==> src/rtl/pc_seq_pkg.sv <==
// pc_seq_pkg
// Shared types and constants for the fetch-side PC sequencer.
//   - pc_sel encoding driven to the MuxPC next-PC selector
//   - sequencer state enum (BOOT, RUN, PEND, HALT)
//   - redirect record {valid, kind, target} passed between the arbiter,
//     the pending slot and the top-level FSM
package pc_seq_pkg;

    // Width of a PC / redirect target.
    localparam int PC_W = 32;

    // MuxPC select encoding; also used as the redirect "kind" field.
    localparam logic [2:0] SEL_PC4  = 3'd0;
    localparam logic [2:0] SEL_BR   = 3'd1;
    localparam logic [2:0] SEL_JMP  = 3'd2;
    localparam logic [2:0] SEL_JALR = 3'd3;
    localparam logic [2:0] SEL_EXCP = 3'd4;

    typedef enum logic [1:0] {
        BOOT = 2'd0,
        RUN  = 2'd1,
        PEND = 2'd2,
        HALT = 2'd3
    } seq_state_t;

    typedef struct packed {
        logic            valid;
        logic [2:0]      kind;
        logic [PC_W-1:0] target;
    } redirect_t;

endpackage

==> src/rtl/pc_sequencer_arbiter.sv <==
// redirect_arbiter
// Combinational fixed-priority select among the four incoming redirect
// requests (excp > jalr > br > jmp). Lower-priority requests are simply
// dropped. The jalr target has bit 0 cleared here so every consumer sees
// an architecturally legal target.
// Ports:
//   excp_valid / excp_target  exception/trap request
//   jalr_valid / jalr_target  jalr request
//   br_valid   / br_target    taken-branch request
//   jmp_valid  / jmp_target   jal request
//   winner                    selected redirect record (valid=0 if none)
module redirect_arbiter
    import pc_seq_pkg::*;
(
    input  logic            excp_valid,
    input  logic [PC_W-1:0] excp_target,
    input  logic            jalr_valid,
    input  logic [PC_W-1:0] jalr_target,
    input  logic            br_valid,
    input  logic [PC_W-1:0] br_target,
    input  logic            jmp_valid,
    input  logic [PC_W-1:0] jmp_target,
    output redirect_t       winner
);

    always_comb begin
        winner = '0;
        if (excp_valid) begin
            winner.valid  = 1'b1;
            winner.kind   = SEL_EXCP;
            winner.target = excp_target;
        end else if (jalr_valid) begin
            winner.valid  = 1'b1;
            winner.kind   = SEL_JALR;
            winner.target = {jalr_target[PC_W-1:1], 1'b0};
        end else if (br_valid) begin
            winner.valid  = 1'b1;
            winner.kind   = SEL_BR;
            winner.target = br_target;
        end else if (jmp_valid) begin
            winner.valid  = 1'b1;
            winner.kind   = SEL_JMP;
            winner.target = jmp_target;
        end
    end

endmodule

==> src/rtl/pc_sequencer.sv <==
// pc_sequencer
// Fetch-side controller around the external MuxPC next-PC selector. Owns
// the fetch PC register, picks the effective redirect (incoming winner or
// the one buffered while fetch was stalled), drives pc_sel plus the held
// targets into MuxPC and latches MuxPC's result as the next PC.
// Ports:
//   clk, reset_n                  clock, async active-low reset
//   io_stall                      hazard stall, holds the PC
//   io_halt                       request to enter HALT (RUN only)
//   io_{excp,jalr,br,jmp}_valid/_target  redirect requests
//   io_pc_sel                     select to MuxPC
//   io_pc_pc4/_jalr/_br/_jmp/_excp  MuxPC data inputs
//   io_pc_out                     MuxPC result
//   io_pc                         current fetch PC
//   io_imem_req_valid/_ready      instruction-memory request handshake
//   io_flush                      redirect applied this cycle
module pc_sequencer
    import pc_seq_pkg::*;
#(
    parameter int              XLEN         = PC_W,
    parameter logic [XLEN-1:0] RESET_VECTOR = 32'h8000_0000
) (
    input  logic            clk,
    input  logic            reset_n,
    input  logic            io_stall,
    input  logic            io_halt,
    input  logic            io_excp_valid,
    input  logic [XLEN-1:0] io_excp_target,
    input  logic            io_jalr_valid,
    input  logic [XLEN-1:0] io_jalr_target,
    input  logic            io_br_valid,
    input  logic [XLEN-1:0] io_br_target,
    input  logic            io_jmp_valid,
    input  logic [XLEN-1:0] io_jmp_target,
    output logic [2:0]      io_pc_sel,
    output logic [XLEN-1:0] io_pc_pc4,
    output logic [XLEN-1:0] io_pc_jalr,
    output logic [XLEN-1:0] io_pc_br,
    output logic [XLEN-1:0] io_pc_jmp,
    output logic [XLEN-1:0] io_pc_excp,
    input  logic [XLEN-1:0] io_pc_out,
    output logic [XLEN-1:0] io_pc,
    output logic            io_imem_req_valid,
    input  logic            io_imem_req_ready,
    output logic            io_flush
);

    seq_state_t      state;
    logic [XLEN-1:0] pc;
    redirect_t       pend;
    redirect_t       incoming;
    redirect_t       eff;
    logic            adv;
    logic            fetching;
    logic [XLEN-1:0] hold_br;
    logic [XLEN-1:0] hold_jmp;
    logic [XLEN-1:0] hold_jalr;
    logic [XLEN-1:0] hold_excp;

    redirect_arbiter u_arb (
        .excp_valid  (io_excp_valid),
        .excp_target (io_excp_target),
        .jalr_valid  (io_jalr_valid),
        .jalr_target (io_jalr_target),
        .br_valid    (io_br_valid),
        .br_target   (io_br_target),
        .jmp_valid   (io_jmp_valid),
        .jmp_target  (io_jmp_target),
        .winner      (incoming)
    );

    assign fetching = (state == RUN) || (state == PEND);
    assign adv      = io_imem_req_ready & ~io_stall;

    // Effective redirect. A buffered redirect wins over new arrivals except
    // an exception, which must never be lost. In HALT only an exception
    // counts; BOOT ignores everything.
    always_comb begin
        eff = '0;
        if (fetching) begin
            if (pend.valid && !(incoming.valid && incoming.kind == SEL_EXCP)) begin
                eff = pend;
            end else begin
                eff = incoming;
            end
        end else if (state == HALT && io_excp_valid) begin
            eff.valid  = 1'b1;
            eff.kind   = SEL_EXCP;
            eff.target = io_excp_target;
        end
    end

    // MuxPC drive: the selected data input carries the live effective
    // target, the others keep whatever they last carried.
    always_comb begin
        io_pc_sel  = eff.valid ? eff.kind : SEL_PC4;
        io_pc_br   = (eff.valid && eff.kind == SEL_BR)   ? eff.target : hold_br;
        io_pc_jmp  = (eff.valid && eff.kind == SEL_JMP)  ? eff.target : hold_jmp;
        io_pc_jalr = (eff.valid && eff.kind == SEL_JALR) ? eff.target : hold_jalr;
        io_pc_excp = (eff.valid && eff.kind == SEL_EXCP) ? eff.target : hold_excp;
    end

    assign io_pc_pc4         = pc + XLEN'(4);
    assign io_pc             = pc;
    assign io_imem_req_valid = fetching;
    assign io_flush          = eff.valid && ((state == HALT) || (fetching && adv));

    // Remember the last target presented on each MuxPC data input.
    always_ff @(posedge clk or negedge reset_n) begin
        if (!reset_n) begin
            hold_br   <= '0;
            hold_jmp  <= '0;
            hold_jalr <= '0;
            hold_excp <= '0;
        end else if (eff.valid) begin
            case (eff.kind)
                SEL_BR:   hold_br   <= eff.target;
                SEL_JMP:  hold_jmp  <= eff.target;
                SEL_JALR: hold_jalr <= eff.target;
                SEL_EXCP: hold_excp <= eff.target;
                default:  ;
            endcase
        end
    end

    // Sequencer FSM with PC register and one-entry pending slot. The PC
    // always takes MuxPC's output when it moves, so halting uses the PC4
    // path just like sequential fetch.
    always_ff @(posedge clk or negedge reset_n) begin
        if (!reset_n) begin
            state <= BOOT;
            pc    <= RESET_VECTOR;
            pend  <= '0;
        end else begin
            case (state)
                BOOT: begin
                    state <= RUN;
                end
                RUN, PEND: begin
                    if (adv) begin
                        pc   <= io_pc_out;
                        pend <= '0;
                        if (!eff.valid && io_halt && state == RUN) begin
                            state <= HALT;
                        end else begin
                            state <= RUN;
                        end
                    end else if (eff.valid) begin
                        pend  <= eff;
                        state <= PEND;
                    end
                end
                HALT: begin
                    if (io_excp_valid) begin
                        pc    <= io_pc_out;
                        state <= RUN;
                    end
                end
                default: begin
                    state <= BOOT;
                end
            endcase
        end
    end

endmodule

==> config.mk <==
export PLATFORM = asap7
export DESIGN_NAME = pc_sequencer
export DESIGN_NICKNAME = d
export VERILOG_FILES = /design/src/rtl/pc_seq_pkg.sv /design/src/rtl/pc_sequencer_arbiter.sv /design/src/rtl/pc_sequencer.sv
export SDC_FILE = /design/constraint.sdc
export NUM_CORES = 1
export LEC_CHECK = 0
export BUFFER_PORTS_ARGS = -buffer_cell BUFx2_ASAP7_75t_R
export CAP_MARGIN = 20
export CORE_MARGIN = 0.75
export CORE_UTILIZATION = 35
export CORNER = WC
export CTS_CLUSTER_SIZE = 8
export DETAILED_ROUTE_END_ITERATION = 7
export GPL_TIMING_DRIVEN = 0
export SYNTH_ARGS = -nofsm -noshare
export SYNTH_HDL_FRONTEND = slang
export SYNTH_SLANG_ARGS = --single-unit
==> constraint.sdc <==
# times in ps, capacitances in fF
create_clock -name clk -period 565 [get_ports clk]
set_input_delay 84.75 -clock clk [delete_from_list [all_inputs] [get_ports clk]]
set_output_delay 84.75 -clock clk [all_outputs]
set_load 10 [all_outputs]
Word level (Yosys, flattened, before mapping)

Index checks and enable logic that the tools add are counted.

Input bits: 169
Word-level logic and storage cells: 71
Output and inout bits: 197
Register bits after elaboration: 198

Equal/unequal tests: 11
$add $sub $neg: 1
Multiplexer cells: 22
Bitwise logic cells: 2
Reductions and logical operators: 26

Operators by type and width:

| kind                                                             | number |
|---|---|
| 36-bit 2-to-1 mux                                                | 9 |
| 32-bit 2-to-1 mux                                                | 6 |
| 32-bit one-hot mux with 2 select lines                           | 1 |
| 32-bit by 3-bit adder with 32-bit output (second input constant) | 1 |
| 2-bit AND reduction                                              | 6 |
| 1-bit logical AND                                                | 11 |
| 2-bit 2-to-1 mux                                                 | 4 |
| 3-bit by 2-bit == test with 1-bit output (second input constant) | 2 |
| 3-bit == test (second input constant)                            | 2 |
| 2-bit one-hot mux with 3 select lines                            | 1 |
| 2-bit == test (second input constant)                            | 2 |
| 2-bit inequality test (second input constant)                    | 2 |
| 2-bit nonzero test                                               | 2 |
| 3-bit by 1-bit == test with 1-bit output (second input constant) | 1 |
| 3-bit 2-to-1 mux                                                 | 1 |
| 3-bit inequality test (second input constant)                    | 1 |
| 3-bit AND reduction                                              | 1 |
| 2-bit by 1-bit == test with 1-bit output (second input constant) | 1 |
| 1-bit zero test                                                  | 2 |
| 2-bit zero test                                                  | 1 |
| 1-bit logical OR                                                 | 2 |
| 2-bit OR reduction                                               | 1 |
| 1-bit AND                                                        | 1 |
| 1-bit NOT                                                        | 1 |

Depth between registers and ports, before layout

Gate-level depths: netlist of the first run.

Depth in word-level cells: 16
Mapped depth: 9
Gate-level depth less buffers: 7

Hierarchy

A second synthesis of the first run with hierarchy kept.

Cells, all modules: 1251
Area, all modules: 181.536 µm²

By module, submodules not included:

| module           | times used | cells each | area an instance (µm²) |
|---|---|---|---|
| pc_sequencer     | 1          | 1095       | 165.016 |
| redirect_arbiter | 1          | 156        | 16.519 |

Worst setup path before layout of the first run

OpenSTA, ideal clock, no wires.

Kind: register to output
Start: register pc[2] (netlist: io_pc[2])
End: output io_pc_pc4[31]
Stages on the path, launching flop included: 7
Buffers on the path: 0
Path slack: -116.9 ps
Required time: 480.2 ps
Arrival: 597.1 ps
Cells stage by stage: DFFASRHQNx1 OR4x1 OR4x1 OR2x2 OR3x1 OR4x1 XNOR2x1

Longest elaborated chain between the ends: 1

RTL lines:

| item                                     | line                | RTL |
|---|---|---|
| from (decl)                              | pc_sequencer.sv:49  | `logic [XLEN-1:0] pc;` |
| from (signal assigned)                   | pc_sequencer.sv:141 | `pc <= io_pc_out;` |
| from (signal assigned)                   | pc_sequencer.sv:155 | `pc <= io_pc_out;` |
| 32-bit by 3-bit adder with 32-bit output | pc_sequencer.sv:103 | `assign io_pc_pc4 = pc + XLEN'(4);` |
| to (decl)                                | pc_sequencer.sv:36  | `output logic [XLEN-1:0] io_pc_pc4,` |

No other way between the ends.

Final worst setup path of the first run

Start: register state[0]
End: output io_pc_jalr[17]

Longest elaborated chain between the ends: 7

RTL lines:

| item                                     | line                | RTL |
|---|---|---|
| from (decl)                              | pc_sequencer.sv:48  | `seq_state_t state;` |
| from (signal assigned)                   | pc_sequencer.sv:131 | `state <= BOOT;` |
| from (signal assigned)                   | pc_sequencer.sv:137 | `state <= RUN;` |
| from (signal assigned)                   | pc_sequencer.sv:144 | `state <= HALT;` |
| 2-bit == test                            | pc_sequencer.sv:86  | `end else if (state == HALT && io_excp_valid) begin` |
| 1-bit logical AND                        | pc_sequencer.sv:86  |  |
| 36-bit 2-to-1 mux                        | pc_sequencer.sv:86  |  |
| 36-bit 2-to-1 mux (*)                    | pc_sequencer.sv:80  | `if (fetching) begin` |
| 3-bit by 2-bit == test with 1-bit output | pc_sequencer.sv:99  | `io_pc_jalr = (eff.valid && eff.kind == SEL_JALR) ? eff.target : hold_jalr;` |
| 1-bit logical AND                        | pc_sequencer.sv:99  |  |
| 32-bit 2-to-1 mux (*)                    | pc_sequencer.sv:99  |  |
| to (decl)                                | pc_sequencer.sv:37  | `output logic [XLEN-1:0] io_pc_jalr,` |

Every way passes the cells marked *; elsewhere a longest branch is shown, timed or not.

==> results of run 1 <==
## where the power goes
part	switching [mW]	leakage (nW)	internal (mW)
clock	0.122	103	0.132
sequential	0.0970	497	0.567
combinational	1.46	2400	0.980
total	1.68	3000	1.68
## worst max-delay path by stage
stage / from / to / slack [ps]
2_1_floorplan: pend[35]$_DFFE_PN0P_ / io_pc_excp[23] / -102
3_3_place_gp: reset_n / io_pc[31]$_DFFE_PN1P_ / -355
3_5_place_dp: io_pc[2]$_DFFE_PN0P_ / io_pc_pc4[31] / -93
4_1_cts: io_pc[2]$_DFFE_PN0P_ / io_pc_pc4[31] / -168
5_1_grt: state[1]$_DFFE_PN0P_ / io_pc_jalr[17] / -190
6_report: state[0]$_DFFE_PN0P_ / io_pc_jalr[17] / -161
## cell usage in the layout (no fill, tap or decap), drive strengths merged
cell type	n
NAND3	2
OR3	18
AOI21	128
DFFASRHQN	198
OAI22	34
OA211	3
AOI22	31
AND2	135
INV	50
NOR3	1
TIEHI	198
AOI211	32
AO21	45
AO22	1
AND4	1
XNOR2	22
OAI21	7
OR4	8
OR2	10
BUF	761
AND3	4
AO221	32
XOR2	1
OA21	2
NOR2	73
NAND2	5
## flip-flops by register name (all words and copies together), names as in the netlist
| register | flops |
|---|---|
| state | 2 |
| hold_jalr | 32 |
| io_pc | 32 |
| hold_br | 32 |
| pend | 36 |
| hold_jmp | 32 |
| hold_excp | 32 |
## metal layers
metal / GRT usage [%] / vias up / wire length (µm)
M5: 4.30 / 2 / 273
M6: 0 / 0 / 0
M7: 0 / - / 0
M3: 23.3 / 948 / 2290
M4: 4.59 / 248 / 543
M1: - / 4705 / -
M2: 27.3 / 7250 / 1830
## tightest hold or removal path, stage by stage
cell	delay [ps]
BUFx2	23
AND4x1	22
OR3x1	43
## cell families after synthesis
logic type / count (synthesis) / share of synthesized area [%]
DFF: 198 / 50.4
and+or+nand+nor: 257 / 15.4
AOI/OAI and AO/OA: 315 / 26.9
xor gates and xnor gates: 23 / 2.50
other: 1 / 0.0294
buffers and inverters: 107 / 4.75
## final cells by class
class / instances / area [µm²] / area share [%]
Tap cell: 152 / 4.43 / 1.83
Clock buffer: 23 / 4.40 / 1.82
Clock inverter: 8 / 0.758 / 0.313
Multi-Input combinational cell: 595 / 72.1 / 29.8
Inverter: 42 / 1.97 / 0.813
Timing Repair Buffer: 675 / 66.3 / 27.4
Sequential cell: 198 / 75.1 / 31.0
Tie cell: 198 / 8.66 / 3.58
Buffer: 63 / 8.43 / 3.48
## timing repair
item	4_1_cts	5_1_grt
hold buffers	71	6
gates resized for setup	659	80
pin swaps	74	65
endpoints found under the hold margin	74	6
setup endpoints to repair	157	158
gates cloned	18	3
setup buffers	132	81
==> reports/metrics.csv, run 1 <==
metric,value,unit
status,"finished, violations left",
violations,negative setup slack,
worstSetupStartpointType,flop,
yosysWarnings,1,
leakage,3000,nW
finalCriticalPeriod,726,ps
num_rows,76,
ir_drop,0.00571,V
grt_max_degree,69,
ioPinCount,366,
drtPass1Iterations,5,
max_slew.worst_pin.slew,236,ps
holdPathStages,3,
dp_hpwl,3430,µm
nFillCells,2156,
path_depth,10,
power,3.36,mW
fmax,1380,MHz
syn_avg_cell_area,0.165,µm²
max_stage_delay,95,ps
r2r_slack,10,ps
timing.rr.end,pend[13]$_DFFE_PN0P_,
cp_slowest_cell,DFFASRHQNx1,
holdCritPathClass,in2reg,
wirelength,4940,µm
clk_pin_slew_worst_paths,26,ps
place_area,191,µm²
yosysTopAreaCell,DFFASRHQNx1,
cp.arrival,642,ps
dieArea,490,µm²
clk_latency,136,ps
grt_overflow_total,0,
vias,13200,
synth_area,149,µm²
root_buffer,BUFx4,
ff2ff_path_depth,10,
finalInstanceArea,242,µm²
fin_ws,-161,ps
cts_tree,done,
maxCapViolCount,0,
cts_buffers,17,
post-route-period-util,129,%
htreeDepth,4,
globalplace.congestion,0.586,
tns,-21053,ps
final_cells,1954,
drv_slew,0,
routedWlPerCell,2.53,µm
crit_required,480,ps
min_from,io_halt,
critPathMostFrequentCell,BUFx6f,
synth_area_leaders,"DFFASRHQNx1, AOI21x1, AND2x2",
path_class,reg2out,
critPathTopFamily,buffers and inverters,
worstPathCellList,"BUFx6f, XNOR2x1, INVx3, OA211x2, BUFx3, AND3x4, BUFx12f, AND2x2, AOI21x1, BUFx6f",
dp_cells,1616,
yosys.cell_types.count,30,
hold_path_end,state[1]$_DFFE_PN0P_,
syn2layout_area_growth,62.5,%
routed_via_density,6.73,
power_density,13900,nW/µm²
port_buffers,363,
synth_seq_cells,198,
drt_iter0_drc,281,
drc,0,
grt_use_total,12.0,%
initial_core_util,35.3,%
synthCells,901,
die_width,22.1,µm
layout-drive-gt1-share,53.2,%
grt_pass1_vias,12200,
yosys.area.top_type_share,50.4,%
fp.dieH,22.1,µm
hold_viol,0,
synth_flop_cell,DFFASRHQNx1,
core-area,422,µm²
r2r-start,state[1]$_DFFE_PN0P_,
n_antenna_cell,0,
synth.most_common_cell,DFFASRHQNx1,
timing.hold.ws,15.7,ps
place_ws,-93.2,ps
finalSetupViolCount,153,
cp_num_buf_inv,5,
slew-limit-headroom,26.4,%
synth_seq_area_share,50.4,%
grt_pass1_wl,7090,µm
async_reset_ff_share,100,%
ant_nets,0,
synth_common_cells,"DFFASRHQNx1, AND2x2, AOI21x1",
cts_buffer_depth,2,
rsz0062_at_grt,true,
final_core_utilization,57.4,%
nets,1959,
clock_skew,7.89,ps
endpoint_kind,output port,
cts.sinks,198,
crit_fanout,10,
Note: power is estimated with default switching activity, not from simulation.
==> run 2: changes to the inputs <==
Settings changed: CORE_UTILIZATION 35 to 48, PLACE_DENSITY from default to 0.79, SKIP_CTS_REPAIR_TIMING from default to 1.
==> run 2 against run 1 <==
  * The flow still finishes with violations (negative setup slack)
  * Count of clock-buffer cells in the layout decreased by 1
  * Power decreased by 3.3%
  * First-iteration DRC count increased by 4.6%
==> reports/metrics.csv, run 2 (synthesized netlist as in run 1, its figures left out) <==
metric,value,unit
rsz0062_at_grt,true,
nFillCells,1336,
fmax,1350,MHz
ff2ff_path_depth,10,
cts_tree,done,
ir_drop,0.00409,V
holdPathStages,3,
dp_cells,1593,
worstPathCellList,"OR4x1, OR4x1, OR2x2, OR3x1, OR4x1, XNOR2x2, BUFx6f",
die_width,19.1,µm
drtPass1Iterations,4,
hold_viol,0,
syn2layout_area_growth,56.1,%
status,"finished, violations left",
hold_path_end,pend[24]$_DFFE_PN0P_,
finalSetupViolCount,151,
crit_required,480,ps
max_slew.worst_pin.slew,164,ps
m4WireLength,647,µm
r2r_slack,16,ps
globalplace.congestion,0.581,
leakage,2870,nW
wirelength,4680,µm
cts_buffers,17,
fp.dieH,19.1,µm
clock_skew,9.75,ps
n_antenna_cell,0,
wl_m2,1470,µm
drc,0,
num_rows,65,
crit_fanout,4,
ant_nets,0,
dr_wl_m3,2350,µm
cp_slowest_cell,DFFASRHQNx1,
layout_commonest_cell,BUFx2,
drv_slew,0,
place_area,190,µm²
cts.sinks,198,
nets,1864,
critPathMostFrequentCell,OR4x1,
cts_buffer_depth,2,
finalInstanceArea,233,µm²
grt_pass1_vias,10900,
grt_overflow_total,0,
holdCritPathClass,in2reg,
final_cells,1837,
endpoint_kind,output port,
core-area,309,µm²
clk_latency,130,ps
slew-limit-headroom,48.8,%
largest_reg_flops,36,
routedWlPerCell,2.55,µm
fin_ws,-176,ps
dp_hpwl,3130,µm
max_stage_delay,113,ps
layout-drive-gt1-share,50.6,%
dieArea,365,µm²
grt_use_total,13.2,%
min_from,io_excp_target[24],
maxCapViolCount,0,
htreeDepth,4,
grt_max_degree,75,
final_cell_mix,"BUFx2, BUFx6f, DFFASRHQNx1, TIEHIx1, AOI21x1",
port_buffers,363,
cp.arrival,656,ps
routed_via_density,7.21,
grt_pass1_wl,5960,µm
clk_pin_slew_worst_paths,29,ps
ioPinCount,366,
root_buffer,BUFx4,
finalCriticalPeriod,741,ps
initial_core_util,48.2,%
r2r-start,state[1]$_DFFE_PN0P_,
path_class,reg2out,
drt_iter0_drc,294,
timing.rr.end,pend[16]$_DFFE_PN0P_,
post-route-period-util,131,%
top_register,pend,
worstSetupStartpointType,flop,
violations,negative setup slack,
power_density,14000,nW/µm²
vias,13200,
-- run 2: layer usage --
layer  vias to the layer above  track usage (%)  part of all wire (%)
M7                           -                0                     0
M6                           0                0                     0
M5                           0             4.57                   4.7
M4                         234             4.71                    14
M3                        1267             26.0                    50
M2                        7220             29.7                    31
M1                        4518                -                     -
-- run 2: worst max path at each step --
stage | startpoint | endpoint | slack, ps | cells past startpoint
CTS | io_pc[2]$_DFFE_PN0P_ | io_pc_pc4[31] | -236 | 7
global route | io_pc[2]$_DFFE_PN0P_ | io_pc_pc4[31] | -195 | 7
finish | io_pc[2]$_DFFE_PN0P_ | io_pc_pc4[31] | -176 | 7
detailed placement | io_pc[2]$_DFFE_PN0P_ | io_pc_pc4[31] | -94 | 7
floorplan | pend[35]$_DFFE_PN0P_ | io_pc_excp[23] | -102 | 8
global placement | reset_n | io_pc[31]$_DFFE_PN1P_ | -319 | 1
-- run 2: metrics by stage --
step	worst slack, ps	setup TNS, ps	hold WS [ps]	power (mW)	util [%]
after floorplan	-102	-15729	41.9	2.09	-
after global placement	-319	-34989	78.9	2.45	61.1
after detailed placement	-94.0	-7723	78.9	2.47	61.4
after CTS	-236	-29388	-36.7	2.70	63.0
after global routing	-195	-24401	-0.202	3.32	75.3
final	-176	-21226	7.54	3.25	75.3
-- run 2: cell type report --
class	instances	area, µm²	share of cell area [%]
Tap cell	130	3.79	1.63
Buffer	64	8.05	3.46
Sequential cell	198	75.1	32.3
Inverter	42	2.00	0.859
Multi-Input combinational cell	597	72.0	31.0
Timing Repair Buffer	577	57.9	24.9
Clock buffer	22	4.13	1.77
Clock inverter	9	1.01	0.433
Tie cell	198	8.66	3.72
-- run 2: critical path, delay by kind of cell, from the launching register on --
| kind | cells | cell delay (ps) |
|---|---|---|
| AND/OR/NAND/NOR | 5 | 331 |
| flip-flops | 1 | 113 |
| XOR/XNOR | 1 | 47 |
| buffers and inverters | 1 | 34 |
-- run 2: report_power, final --
part	switching [mW]	leakage [nW]	total, mW	internal (mW)
sequential	0.103	497	0.670	0.567
combinational	1.44	2270	2.34	0.897
clock	0.118	97.0	0.242	0.124
total	1.66	2870	3.25	1.59
==> run 3: changes to the inputs <==
Settings changed: CORE_ASPECT_RATIO from default to 1.4.
==> run 3 against run 2 <==
  * The flow still finishes with violations (negative setup slack)
  * Combinational power is essentially flat
  * Maximum frequency shrank 1.3%
  * Register-to-register slack is essentially flat
  * Count of clock-buffer cells in the layout shrank 1
  * Critical path type unchanged
  * Largest cell class unchanged
  * Highest routed layer unchanged
==> reports/metrics.csv, run 3 (synthesized netlist as in run 1, its figures left out) <==
metric,value,unit
status,"finished, violations left",
violations,negative setup slack,
grt_overflow_total,0,
leakage,2740,nW
vias,12900,
tns,-22683,ps
nets,1855,
timing.hold.ws,7.91,ps
cts_buffer_depth,2,
clock_skew,7.47,ps
ff2ff_path_depth,10,
cts.sinks,198,
grt_use_total,13.5,%
ir_drop,0.00718,V
drtPass1Iterations,4,
port_buffers,363,
critPathTopFamily,simple AND/OR/NAND/NOR gates,
wirelength,4660,µm
r2r_slack,17,ps
globalplace.congestion,0.609,
n_antenna_cell,0,
num_rows,76,
layout-drive-gt1-share,50.4,%
drt_iter0_drc,320,
cp.arrival,665,ps
top_register,pend,
dp_hpwl,3220,µm
slew-limit-headroom,46.7,%
holdPathStages,3,
grt_pass1_wl,6150,µm
finalInstanceArea,230,µm²
holdCritPathClass,in2reg,
hold_viol,0,
grt_max_degree,76,
multiInputGateArea,70.2,µm²
worstPathCellList,"OR4x1, OR4x1, OR2x2, OR3x1, OR4x1, XNOR2x2, BUFx6f",
place_area,191,µm²
clk_latency,130,ps
ioPinCount,366,
final_cell_mix,"BUFx2, BUFx6f, DFFASRHQNx1, TIEHIx1, AOI21x1",
grt_pass1_vias,10900,
fmax,1330,MHz
crit_required,480,ps
post-route-period-util,133,%
max_stage_delay,111,ps
power_density,14000,nW/µm²
routed_via_density,6.94,
endpoint_kind,output port,
drv_slew,0,
cts_tree,done,
finalSetupViolCount,154,
clk_pin_slew_worst_paths,28,ps
path_class,reg2out,
core-area,305,µm²
rsz0062_at_grt,true,
routedWlPerCell,2.52,µm
ant_nets,0,
htreeDepth,4,
fp.dieH,22.3,µm
cts_buffers,17,
dieArea,366,µm²
cp_slowest_cell,DFFASRHQNx1,
syn2layout_area_growth,54.7,%
fin_ws,-185,ps
die_width,16.4,µm
nFillCells,1298,
initial_core_util,48.9,%
drc,0,
largest_reg_flops,36,
regArea,75.1,µm²
finalCriticalPeriod,750,ps
layout_commonest_cell,BUFx2,
critPathMostFrequentCell,OR4x1,
path_depth,7,
root_buffer,BUFx4,
max_slew.worst_pin.slew,170,ps
maxCapViolCount,0,
cp_num_buf_inv,1,
crit_fanout,4,
worstSetupStartpointType,flop,
==> run 3: where the power goes <==
part	total, mW	internal [mW]	switching, mW
Clock	0.249	0.124	0.125
Combinational	2.31	0.886	1.42
Sequential	0.671	0.567	0.104
==> run 3: stage by stage <==
| step | utilization (%) | setup WS [ps] | total power [mW] | cells |
|---|---|---|---|---|
| finish | 75.6 | -185 | 3.23 | 1851 |
| global placement | 62.1 | -309 | 2.45 | 1613 |
| global route | 75.6 | -205 | 3.30 | 1851 |
| CTS | 64.4 | -246 | 2.71 | 1648 |
| detailed placement | 62.6 | -102 | 2.46 | 1616 |
| floorplan | - | -102 | 2.09 | 1098 |
==> run 3: per-layer routing <==
| layer | global-route usage, % | wire length [µm] | up-vias |
|---|---|---|---|
| M7 | 0 | 0 | - |
| M2 | 29.2 | 1410 | 6993 |
| M6 | 0 | 0 | 0 |
| M5 | 3.82 | 175 | 0 |
| M3 | 27.9 | 2410 | 1168 |
| M4 | 5.59 | 667 | 190 |
| M1 | - | - | 4500 |
==> run 3: worst paths after layout <==
path,startpoint,to
setup / recovery,io_pc[2]$_DFFE_PN0P_,io_pc_pc4[31]
hold reg to reg,hold_jmp[3]$_DFFE_PN0P_,hold_jmp[3]$_DFFE_PN0P_
setup reg to reg,state[0]$_DFFE_PN0P_,pend[20]$_DFFE_PN0P_
min in group asynchronous,reset_n,state[0]$_DFFE_PN0P_
max in group asynchronous,reset_n,io_pc[5]$_DFFE_PN0P_
hold / removal,io_excp_target[14],pend[14]$_DFFE_PN0P_
==> run 3: worst reg2reg max path: stages, from the launching register on <==
cell	delay (ps)
DFFASRHQNx1	95
BUFx6f	41
XNOR2x1	42
INVx3	29
BUFx2	36
AO22x2	45
BUFx2	35
OA21x2	36
BUFx2	53
BUFx3	67
OAI22x1	33
==> run 3: final cells by class <==
cell class | instances | share of cell area [%]
tie cells | 198 | 3.76
multi-input cells | 596 | 30.5
repair buffers | 569 | 24.7
clock buffers | 21 | 1.75
inverters | 42 | 0.854
clock inverters | 11 | 0.645
well taps | 152 | 1.92
flip-flops and latches | 198 | 32.6
plain buffers | 64 | 3.37
